File: src/rtl/lsu_pkg.sv
// Shared encodings for the load/store unit: access sizes, FSM states and the
// byte-lane enable helper used by the store merge path.
package lsu_pkg;

   localparam logic [1:0] SZ_BYTE = 2'b00;
   localparam logic [1:0] SZ_HALF = 2'b01;
   localparam logic [1:0] SZ_WORD = 2'b10;
   localparam logic [1:0] SZ_ILL  = 2'b11;

   localparam logic [1:0] ST_IDLE  = 2'd0;
   localparam logic [1:0] ST_READ  = 2'd1;
   localparam logic [1:0] ST_WRITE = 2'd2;
   localparam logic [1:0] ST_RESP  = 2'd3;

   // Little-endian byte enables for an access of the given size at byte offset lo
   function automatic logic [3:0] lane_be(input logic [1:0] size, input logic [1:0] lo);
      logic [3:0] be;
      case (size)
         SZ_BYTE: be = 4'b0001 << lo;
         SZ_HALF: be = lo[1] ? 4'b1100 : 4'b0011;
         SZ_WORD: be = 4'b1111;
         default: be = 4'b0000;
      endcase
      return be;
   endfunction

endpackage

File: src/rtl/lsu_lane_align.sv
// Combinational lane logic: load extraction with sign/zero extension, and
// sub-word merge of store data into the previously read word.
module lsu_lane_align
   import lsu_pkg::*;
(
   input  logic [1:0]  i_size,
   input  logic        i_signed,
   input  logic [1:0]  i_addr_lo,
   input  logic [31:0] i_rd_word,
   input  logic [31:0] i_rdbuf,
   input  logic [31:0] i_wdata,
   output logic [31:0] o_load_data,
   output logic [31:0] o_merged
);

   logic [7:0]  w_byte;
   logic [15:0] w_half;
   logic [31:0] w_wrep;
   logic [3:0]  w_be;

   // Select the addressed lane and extend it to a full word
   always_comb begin
      w_byte      = 8'h00;
      w_half      = 16'h0000;
      o_load_data = 32'h0000_0000;
      case (i_addr_lo)
         2'd0:    w_byte = i_rd_word[7:0];
         2'd1:    w_byte = i_rd_word[15:8];
         2'd2:    w_byte = i_rd_word[23:16];
         2'd3:    w_byte = i_rd_word[31:24];
         default: w_byte = 8'h00;
      endcase
      if (i_addr_lo[1]) begin
         w_half = i_rd_word[31:16];
      end else begin
         w_half = i_rd_word[15:0];
      end
      case (i_size)
         SZ_BYTE: o_load_data = {{24{i_signed & w_byte[7]}}, w_byte};
         SZ_HALF: o_load_data = {{16{i_signed & w_half[15]}}, w_half};
         default: o_load_data = i_rd_word;
      endcase
   end

   // Replicate store data across lanes, then keep only the enabled lanes
   always_comb begin
      w_be     = lane_be(i_size, i_addr_lo);
      w_wrep   = i_wdata;
      o_merged = i_rdbuf;
      case (i_size)
         SZ_BYTE: w_wrep = {4{i_wdata[7:0]}};
         SZ_HALF: w_wrep = {2{i_wdata[15:0]}};
         default: w_wrep = i_wdata;
      endcase
      for (int i = 0; i < 4; i++) begin
         if (w_be[i]) begin
            o_merged[8*i +: 8] = w_wrep[8*i +: 8];
         end else begin
            o_merged[8*i +: 8] = i_rdbuf[8*i +: 8];
         end
      end
   end

endmodule

File: src/rtl/load_store_unit.sv
// Memory-access stage: one request at a time, byte/half/word loads and stores
// against a word-wide memory, with read-modify-write for sub-word stores.
module load_store_unit
   import lsu_pkg::*;
#(
   parameter int ADDR_W    = 32,
   parameter int DATA_W    = 32,
   parameter int MEM_WORDS = 100
) (
   input  logic              clk,
   input  logic              rst,
   input  logic              req_valid,
   output logic              req_ready,
   input  logic              req_write,
   input  logic [1:0]        req_size,
   input  logic              req_signed,
   input  logic [ADDR_W-1:0] req_addr,
   input  logic [DATA_W-1:0] req_wdata,
   output logic              rsp_valid,
   output logic [DATA_W-1:0] rsp_rdata,
   output logic              rsp_fault,
   output logic [ADDR_W-1:0] mem_address,
   output logic [DATA_W-1:0] mem_dataIn,
   output logic              mem_writemode,
   output logic              mem_readmode,
   input  logic [DATA_W-1:0] mem_dataOut
);

   localparam logic [ADDR_W-3:0] L_MEM_WORDS = (ADDR_W-2)'(MEM_WORDS);

   logic [1:0]        r_state;
   logic              r_write;
   logic [1:0]        r_size;
   logic              r_signed;
   logic [ADDR_W-1:0] r_addr;
   logic [DATA_W-1:0] r_wdata;
   logic [DATA_W-1:0] r_rdbuf;
   logic              r_rsp_valid;
   logic [DATA_W-1:0] r_rsp_rdata;
   logic              r_rsp_fault;

   logic              w_fault;
   logic [DATA_W-1:0] w_load_data;
   logic [DATA_W-1:0] w_merged;

   lsu_lane_align u_lane (
      .i_size      (r_size),
      .i_signed    (r_signed),
      .i_addr_lo   (r_addr[1:0]),
      .i_rd_word   (mem_dataOut),
      .i_rdbuf     (r_rdbuf),
      .i_wdata     (r_wdata),
      .o_load_data (w_load_data),
      .o_merged    (w_merged)
   );

   // Fault is decided on the request being accepted, so it equals the latched check
   always_comb begin
      w_fault = 1'b0;
      if (req_size == SZ_ILL) begin
         w_fault = 1'b1;
      end else if ((req_size == SZ_HALF) && req_addr[0]) begin
         w_fault = 1'b1;
      end else if ((req_size == SZ_WORD) && (req_addr[1:0] != 2'b00)) begin
         w_fault = 1'b1;
      end else if (req_addr[ADDR_W-1:2] >= L_MEM_WORDS) begin
         w_fault = 1'b1;
      end else begin
         w_fault = 1'b0;
      end
   end

   // Strobes decode straight from state so an async reset drops them at once
   assign req_ready     = (r_state == ST_IDLE);
   assign mem_readmode  = (r_state == ST_READ);
   assign mem_writemode = (r_state == ST_WRITE);
   assign mem_dataIn    = mem_writemode ? w_merged : '0;
   assign mem_address   = {r_addr[ADDR_W-1:2], 2'b00};
   assign rsp_valid     = r_rsp_valid;
   assign rsp_rdata     = r_rsp_rdata;
   assign rsp_fault     = r_rsp_fault;

   always_ff @(posedge clk or negedge rst) begin
      if (!rst) begin
         r_state     <= ST_IDLE;
         r_write     <= 1'b0;
         r_size      <= 2'b00;
         r_signed    <= 1'b0;
         r_addr      <= '0;
         r_wdata     <= '0;
         r_rdbuf     <= '0;
         r_rsp_valid <= 1'b0;
         r_rsp_rdata <= '0;
         r_rsp_fault <= 1'b0;
      end else begin
         r_rsp_valid <= 1'b0;
         case (r_state)
            ST_IDLE: begin
               r_rsp_rdata <= '0;
               r_rsp_fault <= 1'b0;
               if (req_valid) begin
                  r_write  <= req_write;
                  r_size   <= req_size;
                  r_signed <= req_signed;
                  r_addr   <= req_addr;
                  r_wdata  <= req_wdata;
                  if (w_fault) begin
                     r_rsp_valid <= 1'b1;
                     r_rsp_fault <= 1'b1;
                     r_state     <= ST_RESP;
                  end else if (!req_write || (req_size != SZ_WORD)) begin
                     r_state <= ST_READ;
                  end else begin
                     r_state <= ST_WRITE;
                  end
               end else begin
                  r_state <= ST_IDLE;
               end
            end
            ST_READ: begin
               r_rdbuf <= mem_dataOut;
               if (r_write) begin
                  r_state <= ST_WRITE;
               end else begin
                  r_rsp_rdata <= w_load_data;
                  r_rsp_valid <= 1'b1;
                  r_state     <= ST_RESP;
               end
            end
            ST_WRITE: begin
               r_rsp_valid <= 1'b1;
               r_state     <= ST_RESP;
            end
            ST_RESP: begin
               r_rsp_rdata <= '0;
               r_rsp_fault <= 1'b0;
               r_state     <= ST_IDLE;
            end
            default: r_state <= ST_IDLE;
         endcase
      end
   end

endmodule

File: config.mk
export PLATFORM = asap7
export DESIGN_NAME = load_store_unit
export DESIGN_NICKNAME = d
export VERILOG_FILES = /design/src/rtl/lsu_pkg.sv /design/src/rtl/lsu_lane_align.sv /design/src/rtl/load_store_unit.sv
export SDC_FILE = /design/constraint.sdc
export NUM_CORES = 1
export LEC_CHECK = 0
export ABC_AREA = 1
export BUFFER_PORTS_ARGS = -buffer_cell BUFx2_ASAP7_75t_R
export CAP_MARGIN = 20
export CORE_MARGIN = 1.2
export CORE_UTILIZATION = 44
export CORNER = TC
export CTS_BUF_LIST = BUFx8_ASAP7_75t_R
export DETAILED_ROUTE_END_ITERATION = 12
export GPL_ROUTABILITY_DRIVEN = 0
export HOLD_SLACK_MARGIN = 3.0
export PLACE_DENSITY = 0.68
export SKIP_CTS_REPAIR_TIMING = 1
export SYNTH_ARGS = -nofsm -noshare
export SYNTH_HDL_FRONTEND = slang
export SYNTH_SLANG_ARGS = --single-unit
export TNS_END_PERCENT = 30
File: constraint.sdc
# times in ps, capacitances in fF
create_clock -name clk -period 830 [get_ports clk]
set_clock_uncertainty 15 [all_clocks]
set_input_delay 41.5 -clock clk [delete_from_list [all_inputs] [get_ports clk]]
set_output_delay 41.5 -clock clk [all_outputs]
set_load 1 [all_outputs]
File: asap7_excerpts/config.mk
# Excerpt of asap7/config.mk
# The design's config.mk overrides what is set with ?=.
export DONT_USE_CELLS          = *x1p*_ASAP7* *xp*_ASAP7*
export DONT_USE_CELLS          += SDF* ICG*
export PLACE_DENSITY ?= 0.60
export MIN_ROUTING_LAYER       ?= M2
export MIN_CLK_ROUTING_LAYER   ?= M4
export MAX_ROUTING_LAYER       ?= M7
File: asap7_excerpts/tech.lef
# Excerpt of asap7/lef/asap7_tech_1x_201209.lef
LAYER M2
  TYPE ROUTING ;
  DIRECTION HORIZONTAL ;
  WIDTH 0.018 ;
  PITCH 0.045 0.036 ;
END M2
LAYER M3
  TYPE ROUTING ;
  DIRECTION VERTICAL ;
  PITCH 0.036 ;
  WIDTH 0.018 ;
END M3
LAYER M4
  TYPE ROUTING ;
  DIRECTION HORIZONTAL ;
  PITCH 0.048 ;
  WIDTH 0.024 ;
END M4
LAYER M5
  TYPE ROUTING ;
  DIRECTION VERTICAL ;
  PITCH 0.048 ;
  WIDTH 0.024 ;
END M5
LAYER M6
  TYPE ROUTING ;
  DIRECTION HORIZONTAL ;
  PITCH 0.064 ;
  WIDTH 0.032 ;
END M6
LAYER M7
  TYPE ROUTING ;
  DIRECTION VERTICAL ;
  PITCH 0.064 ;
  WIDTH 0.032 ;
  TYPE ROUTING ;
  DIRECTION VERTICAL ;
END M7
# Excerpt of asap7/lef/asap7sc7p5t_28_R_1x_220121a.lef
SITE asap7sc7p5t
  CLASS CORE ;
  SIZE 0.054 BY 0.270 ;
END asap7sc7p5t
File: asap7_excerpts/setRC.tcl
# Excerpt of asap7/setRC.tcl
# kohm/um and fF/um, for estimates until the routed wires are extracted.
set_layer_rc -layer M2 -resistance 4.62311E-02 -capacitance 1.84542E-01
set_layer_rc -layer M3 -resistance 3.63251E-02 -capacitance 1.53955E-01
set_layer_rc -layer M4 -resistance 2.03083E-02 -capacitance 1.89434E-01
set_layer_rc -layer M5 -resistance 1.93005E-02 -capacitance 1.71593E-01
set_layer_rc -layer M6 -resistance 1.18619E-02 -capacitance 1.76146E-01
set_layer_rc -layer M7 -resistance 1.25311E-02 -capacitance 1.47030E-01
set_wire_rc -signal -resistance 3.23151E-02 -capacitance 1.73323E-01
set_wire_rc -clock -resistance 5.13971E-02 -capacitance 1.44549E-01
File: asap7_excerpts/cells.lib
/* Parts of the Liberty data used for synthesis and timing (excerpt, values as in the source).
   Cells: for some kinds of gate, the type with the most total area after synthesis. It also covers
   part of the worst setup path after synthesis. Delay tables are given for some arcs of that path.
   Units and nominal conditions, the same in each file, are given once. Everything else is left out.
   */
/* asap7/lib/NLDM/asap7sc7p5t_AO_RVT_TT_nldm_211120.lib.gz */
library (asap7sc7p5t_AO_RVT_TT_nldm_211120) {
  delay_model : table_lookup;
  capacitive_load_unit (1,ff);
  leakage_power_unit : "1pW";
  time_unit : "1ps";
  voltage_unit : "1V";
  nom_temperature : 25;
  nom_voltage : 0.7;
  operating_conditions (PVT_0P7V_25C) {
    process : 1;
    temperature : 25;
    voltage : 0.7;
  }
  cell (AO21x1_ASAP7_75t_R) {
    area : 0.08748;
    leakage_power () {
      value : 121.333;
    }
    pin (Y) {
      direction : output;
      function : "(A1 * A2) + (B)";
    }
    pin (A1) {
      direction : input;
      capacitance : 0.556025;
      rise_capacitance : 0.556025;
      fall_capacitance : 0.547479;
    }
    pin (A2) {
      direction : input;
      capacitance : 0.57002;
      rise_capacitance : 0.57002;
      fall_capacitance : 0.56961;
    }
    pin (B) {
      direction : input;
      capacitance : 0.570737;
      rise_capacitance : 0.56451;
      fall_capacitance : 0.570737;
    }
  }
}
/* asap7/lib/NLDM/asap7sc7p5t_INVBUF_RVT_TT_nldm_220122.lib.gz */
library (asap7sc7p5t_INVBUF_RVT_TT_nldm_211120) {
  lu_table_template (delay_template_7x7_x1) {
    variable_1 : input_net_transition;
    variable_2 : total_output_net_capacitance;
  }
  cell (BUFx6f_ASAP7_75t_R) {
    area : 0.1458;
    pin (Y) {
      direction : output;
      function : "A";
      timing () {
        related_pin : "A";
        timing_sense : positive_unate;
        timing_type : combinational;
        cell_rise (delay_template_7x7_x1) {
          index_1 ("5, 10, 20, 40, 80, 160, 320");
          index_2 ("2.88, 5.76, 11.52, 23.04, 46.08, 92.16, 184.32");
          values ( \
            "14.6889, 17.1104, 21.3629, 29.3102, 44.8283, 75.684, 137.297", \
            "16.4199, 18.8364, 23.095, 31.0416, 46.5694, 77.4367, 139.047", \
            "19.7255, 22.1322, 26.3731, 34.3126, 49.7557, 80.5637, 142.182", \
            "24.7103, 27.1907, 31.4782, 39.4574, 54.9336, 85.8037, 147.427", \
            "31.5073, 34.1041, 38.4662, 46.4557, 61.9693, 92.7839, 154.335", \
            "40.4254, 43.3018, 47.886, 55.9021, 71.342, 102.21, 164.215", \
            "51.7087, 55.0676, 60.1395, 68.4044, 83.7605, 114.497, 176.085" \
          );
        }
      }
    }
    pin (A) {
      direction : input;
      capacitance : 1.20287;
      rise_capacitance : 1.20169;
      fall_capacitance : 1.20287;
    }
  }
}
/* asap7/lib/NLDM/asap7sc7p5t_SEQ_RVT_TT_nldm_220123.lib */
library (asap7sc7p5t_SEQ_RVT_TT_nldm_220123) {
  lu_table_template (delay_template_7x7) {
    variable_1 : input_net_transition;
    variable_2 : total_output_net_capacitance;
  }
  cell (DFFASRHQNx1_ASAP7_75t_R) {
    area : 0.37908;
    leakage_power () {
      value : 288.555;
    }
    pin (QN) {
      direction : output;
      function : "IQN";
      timing () {
        related_pin : "CLK";
        timing_sense : non_unate;
        timing_type : rising_edge;
        cell_rise (delay_template_7x7) {
          index_1 ("5, 10, 20, 40, 80, 160, 320");
          index_2 ("0.72, 1.44, 2.88, 5.76, 11.52, 23.04, 46.08");
          values ( \
            "51.286, 56.4726, 65.0016, 79.1087, 103.387, 149.391, 240.437", \
            "53.0107, 58.1956, 66.7304, 80.8384, 105.117, 151.12, 242.151", \
            "56.3661, 61.5683, 70.0939, 84.197, 108.496, 154.343, 245.679", \
            "61.9452, 67.1315, 75.668, 89.7751, 114.05, 160.054, 251.087", \
            "69.8395, 75.034, 83.5705, 97.6775, 121.97, 167.944, 259.157", \
            "80.5917, 85.7686, 94.3048, 108.414, 132.658, 178.637, 269.669", \
            "94.6007, 99.7828, 108.309, 122.414, 146.703, 192.672, 283.54" \
          );
        }
      }
    }
    pin (CLK) {
      direction : input;
      capacitance : 0.462899;
      rise_capacitance : 0.462899;
      fall_capacitance : 0.461096;
    }
    pin (D) {
      direction : input;
      capacitance : 0.561679;
      rise_capacitance : 0.561679;
      fall_capacitance : 0.558755;
    }
    pin (RESETN) {
      direction : input;
      capacitance : 0.73979;
      rise_capacitance : 0.73979;
      fall_capacitance : 0.737324;
    }
    pin (SETN) {
      direction : input;
      capacitance : 1.07945;
      rise_capacitance : 1.07724;
      fall_capacitance : 1.07945;
    }
    ff (IQN,IQNN) {
      clear : "!SETN";
      clocked_on : "CLK";
      next_state : "!D";
      preset : "!RESETN";
    }
  }
}
/* asap7/lib/NLDM/asap7sc7p5t_SIMPLE_RVT_TT_nldm_211120.lib.gz */
library (asap7sc7p5t_SIMPLE_RVT_TT_nldm_211120) {
  lu_table_template (delay_template_7x7_x1) {
    variable_1 : input_net_transition;
    variable_2 : total_output_net_capacitance;
  }
  cell (NAND2x1_ASAP7_75t_R) {
    area : 0.08748;
    leakage_power () {
      value : 91.2355;
    }
    pin (Y) {
      direction : output;
      function : "(!A) + (!B)";
      timing () {
        related_pin : "A";
        timing_sense : negative_unate;
        timing_type : combinational;
        cell_fall (delay_template_7x7_x1) {
          index_1 ("5, 10, 20, 40, 80, 160, 320");
          index_2 ("0.72, 1.44, 2.88, 5.76, 11.52, 23.04, 46.08");
          values ( \
            "7.47976, 9.5856, 13.7298, 21.9732, 38.4309, 71.3278, 137.124", \
            "8.81233, 10.9406, 15.108, 23.3538, 39.8414, 72.7334, 138.525", \
            "10.6367, 13.1409, 17.5877, 25.8649, 42.3261, 75.2554, 141.041", \
            "13.2224, 16.3091, 21.5071, 30.6774, 47.2905, 80.2345, 145.816", \
            "16.2852, 20.5129, 27.1652, 38.1793, 56.6533, 89.7456, 155.222", \
            "19.0939, 25.0875, 34.4201, 48.9438, 71.4605, 108.493, 174.931", \
            "19.7212, 28.5903, 42.0332, 62.3251, 92.2146, 137.981, 212.166" \
          );
        }
      }
    }
    pin (A) {
      direction : input;
      capacitance : 0.990183;
      rise_capacitance : 0.990183;
      fall_capacitance : 0.953971;
    }
    pin (B) {
      direction : input;
      capacitance : 0.990331;
      rise_capacitance : 0.988843;
      fall_capacitance : 0.990331;
    }
  }
  cell (NOR2x1_ASAP7_75t_R) {
    area : 0.08748;
    leakage_power () {
      value : 82.0628;
    }
    pin (Y) {
      direction : output;
      function : "(!A * !B)";
    }
    pin (A) {
      direction : input;
      capacitance : 1.00136;
      rise_capacitance : 0.963743;
      fall_capacitance : 1.00136;
    }
    pin (B) {
      direction : input;
      capacitance : 1.01718;
      rise_capacitance : 1.01718;
      fall_capacitance : 1.01471;
    }
  }
}
== Cells and area after synthesis, for the excerpt's cell types ==
Cells by type
  DFFASRHQNx1: count 136, total area 51.555 µm²
  NOR2x1: count 140, total area 12.247 µm²
  AO21x1: count 128, total area 11.197 µm²
  NAND2x1: count 87, total area 7.611 µm²
  BUFx6f: count 6, total area 0.875 µm²
  other types (20): count 386, total area 31.872 µm²
  all cells: count 883, total area 115.357 µm²

== Slew, load and delay along the worst setup path after synthesis ==
No wires, ideal clock.
Launch
  kind: register to output
  launch clock arrival: 0.0 ps
Arcs
  DFFASRHQNx1: timing arc CLK to QN, edges rise to rise, input slew 0.0 ps, load capacitance 4.69 fF, arc delay 72.1 ps, output arrival 72.1 ps
  INVx2: timing arc A to Y, edges rise to fall, input slew 54.3 ps, load capacitance 2.04 fF, arc delay 16.2 ps, output arrival 88.3 ps
  NAND2x2: timing arc B to Y, edges fall to rise, input slew 18.2 ps, load capacitance 8.70 fF, arc delay 28.0 ps, output arrival 116.4 ps
  INVx6: timing arc A to Y, edges rise to fall, input slew 45.3 ps, load capacitance 5.59 fF, arc delay 14.9 ps, output arrival 131.3 ps
  OAI21x1: timing arc A1 to Y, edges fall to rise, input slew 16.5 ps, load capacitance 7.14 fF, arc delay 39.1 ps, output arrival 170.3 ps
  BUFx6f: timing arc A to Y, edges rise to rise, input slew 68.2 ps, load capacitance 6.11 fF, arc delay 32.3 ps, output arrival 202.7 ps
  NAND2x1: timing arc A to Y, edges rise to fall, input slew 15.1 ps, load capacitance 0.39 fF, arc delay 8.7 ps, output arrival 211.3 ps
  OA211x2: timing arc B to Y, edges fall to fall, input slew 7.2 ps, load capacitance 1.00 fF, arc delay 34.6 ps, output arrival 246.0 ps
End of the path
  arrival time: 246.0 ps
  data required time: 773.5 ps
  path slack: 527.5 ps

==> flow_metrics.py <==
metrics = {
    "finish": {
        "instances_no_fill": 1471,
        "fin_nets": 1443,
        "antenna_cells": 0,
        "area_growth_syn_to_layout_pct": 31.40,
        "drive_gt1_share_pct": 36.81,
        "n_fill_cell": 1420,
        "utilization_pct": 58.93,
    },
    "logic_synthesis": {
        "synth_cells": 883,
        "ys_types": 25,
        "netlist.area_leader.share_pct": 44.69,
        "ys.flop_type": "DFFASRHQNx1",
        "yosysMostFrequentCell": "NOR2x1",
        "synthTopCellsByArea": "DFFASRHQNx1, NOR2x1, AO21x1",
        "synth-seq-cells": 136,
        "synth_top_area_cell": "DFFASRHQNx1",
        "seq_area_frac_synth_pct": 44.69,
        "synth_async_sr_flop_share_pct": 100.0,
        "netlist_area_sq_um": 115.4,
        "synth_common_cells": "NOR2x1, DFFASRHQNx1, AO21x1",
        "synth.avg_cell_area_sq_um": 0.1306,
        "ys_warn_count": 1,
    },
    "power_and_ir_drop": {
        "vdd_drop_max_mv": 3.159,
        "p_int_mw": 0.6997,
        "p_per_area_nw_per_um2": 8160,
        "power_frac_comb_pct": 54.1,
        "clockPowerShare_pct": 13.9,
        "power.leakage_nw": 103.3,
        "fin_total_pwr_mw": 1.237,
        "net-switching-power_mw": 0.5369,
        "seq_power_share_pct": 32.0,
        "switching_share_pct": 43.41,
    },
    "drt": {
        "wl_m4_um": 332,
        "wl_m3_mm": 1.394,
        "vias": 9301,
        "ant_nets": 0,
        "dr.pass1.iters": 4,
        "m2Wirelength_mm": 1.063,
        "dr.max_layer_used": "M5",
        "drcViolationCount": 0,
        "drt_wl_total_mm": 2.907,
        "via_per_inst": 6.323,
        "wl_per_cell_um": 1.976,
        "drt-initial-drc-count": 287,
    },
    "critical_path": {
        "cp.required_ps": 774,
        "cp_slowest_cell": "INVx1",
        "max_stage_delay_ps": 83,
        "crit_type": "reg2out",
        "worstSetupEndpointType": "output port",
        "rr_endpoint": "rsp_rdata[29]$_DFFE_PN0P_",
        "r2r_slack_ps": 384,
        "cp_common_cell": "NAND2x1",
        "crit_fanout": 30,
        "ff2ff_path_depth": 6,
        "crit_chain": "INVx1 > NAND2x1 > OAI21x1 > NAND2x1 > OA211x2 > BUFx2",
        "regToRegStartpoint": "r_size[1]$_DFFE_PN0P_",
        "endpoint": "mem_dataIn[20]",
        "cp-startpoint": "r_size[1]$_DFFE_PN0P_",
        "cp_data_arrival_time_ps": 424,
        "critPathLaunchType": "flop",
    },
    "clocking": {
        "cts.sinks": 136,
        "cts_tree": "built",
        "clockBufferDepth": 2,
        "cts.reportedPaths.clkPinSlew_ps": 19,
        "root_buffer": "BUFx8",
        "h-tree-depth": 4,
        "cts_buffers": 17,
        "insertion_delay_ps": 63,
    },
    "die": {
        "core_sq_um": 257.2,
        "chipWidth_um": 18.59,
        "io_pins": 204,
        "fp-row-count": 59,
        "die_area_sq_um": 345.6,
        "die_h_um": 18.59,
        "start_util_pct": 44.85,
    },
    "timing": {
        "setup_viol": 0,
        "whs_ps": -2.339,
        "finalCritPeriodShare_pct": 57.89,
        "max-slew-margin-rel_pct": 21.94,
        "min_period_ps": 480.5,
        "hold_violations": 2,
        "rsz0062_at_grt": "false",
        "maxSlewViolCount": 0,
        "worst_pin_slew_ps": 249.8,
        "setup_tns_ps": 0,
        "fmaxAchievable_mhz": 2081,
    },
    "place": {
        "io_buffers": 201,
        "hpwl_mm": 2.086,
        "dp_cells": 1262,
    },
    "min_path": {
        "hold_class": "in2async",
    },
    "global_route": {
        "grt_max_degree": 140,
        "grt_pass1_wl_mm": 4.139,
        "track_usage_pct": 9.495,
        "grt-ovfl-total": 0,
        "grt_pass1_vias": 7779,
    },
    "flow_run": {
        "cap_violations": 0,
    },
    "outcome": {
        "outcome": "finished, violations left",
        "violations": "negative hold slack",
    },
}
[kinds of logic after synthesis]
family          count (synthesis)  share of synthesized area, %
simple gates                  269                         20.68
compound gates                269                         23.96
buf+inv                       207                         10.59
other cells                     2                       0.07583
flops                         136                         44.69
[state kept, by name, summed over array words and instances (netlist names)]
name       flops
r_addr        32
r_rdbuf       32
r_wdata       32
rsp_rdata     32
r_size         2
r_state        2
r_signed       1
r_write        1
rsp_fault      1
rsp_valid      1
[per-stage QoR]
step / setup slack (ps) / area [sq um]
floorplan: 527.5 / 121.3
global placement: 397.5 / 133.5
detailed placement: 390.2 / 133.5
CTS: 349.3 / 138.7
global route: 331.6 / 151.6
finish: 349.5 / 151.6
[how the worst min path moves through the flow]
| stage | slack [ps] | end | start | cells after the start |
|---|---|---|---|---|
| floorplan | 5 | r_addr[0]$_DFFE_PN0P_ | rst | 0 |
| global placement | 44 | rsp_fault$_DFFE_PN0P_ | rsp_fault$_DFFE_PN0P_ | 1 |
| detailed placement | 43 | rsp_fault$_DFFE_PN0P_ | rsp_fault$_DFFE_PN0P_ | 1 |
| CTS | -20 | r_addr[3]$_DFFE_PN0P_ | req_addr[3] | 2 |
| global route | 3 | r_write$_DFFE_PN0P_ | req_write | 3 |
| finish | -2 | r_addr[3]$_DFFE_PN0P_ | rst | 2 |
[power groups by stage]
stage,Combinational [mW],Clock (mW),Sequential (mW)
final,0.669,0.172,0.395
after global placement,0.651,0,0.399
after global routing,0.705,0.180,0.401
after CTS,0.657,0.174,0.395
after detailed placement,0.655,0,0.399
after floorplan,0.570,0,0.380
[worst max-delay path, delay by kind of cell (launching register included)]
kind | cells | cell delay (ps)
simple gates | 2 | 96
compound gates | 2 | 99
buf+inv | 2 | 103
flops | 1 | 59
[layout make-up]
cell class | instances | area [sq um] | share of cell area [%]
clock inverters | 14 | 2.041 | 1.347
flip-flops and latches | 136 | 51.55 | 34.01
clock buffers | 18 | 3.149 | 2.078
repair buffers | 385 | 28.26 | 18.64
multi-input cells | 538 | 51.50 | 33.97
tie cells | 138 | 6.036 | 3.982
well taps | 118 | 3.441 | 2.270
inverters | 124 | 5.599 | 3.694
[placed cells by master (no fill, tap or decap), drive strengths merged, types with 10 or more instances in the layout]
cell type  count
BUF          403
NOR2         140
DFFASRHQN    136
TIEHI        136
INV          135
AO21         128
NAND2         90
OAI21         46
AOI21         43
OA211         24
OA21          20
AND2          15
AND3          10
[layer usage]
layer | track usage [%] | vias up
M2 | 22.06 | 5034
M1 | - | 3549
M4 | 4.303 | 115
M6 | 0 | 0
M5 | 2.828 | 0
M3 | 17.76 | 603
M7 | 0 | -
Note: power is estimated with default switching activity, not from simulation.
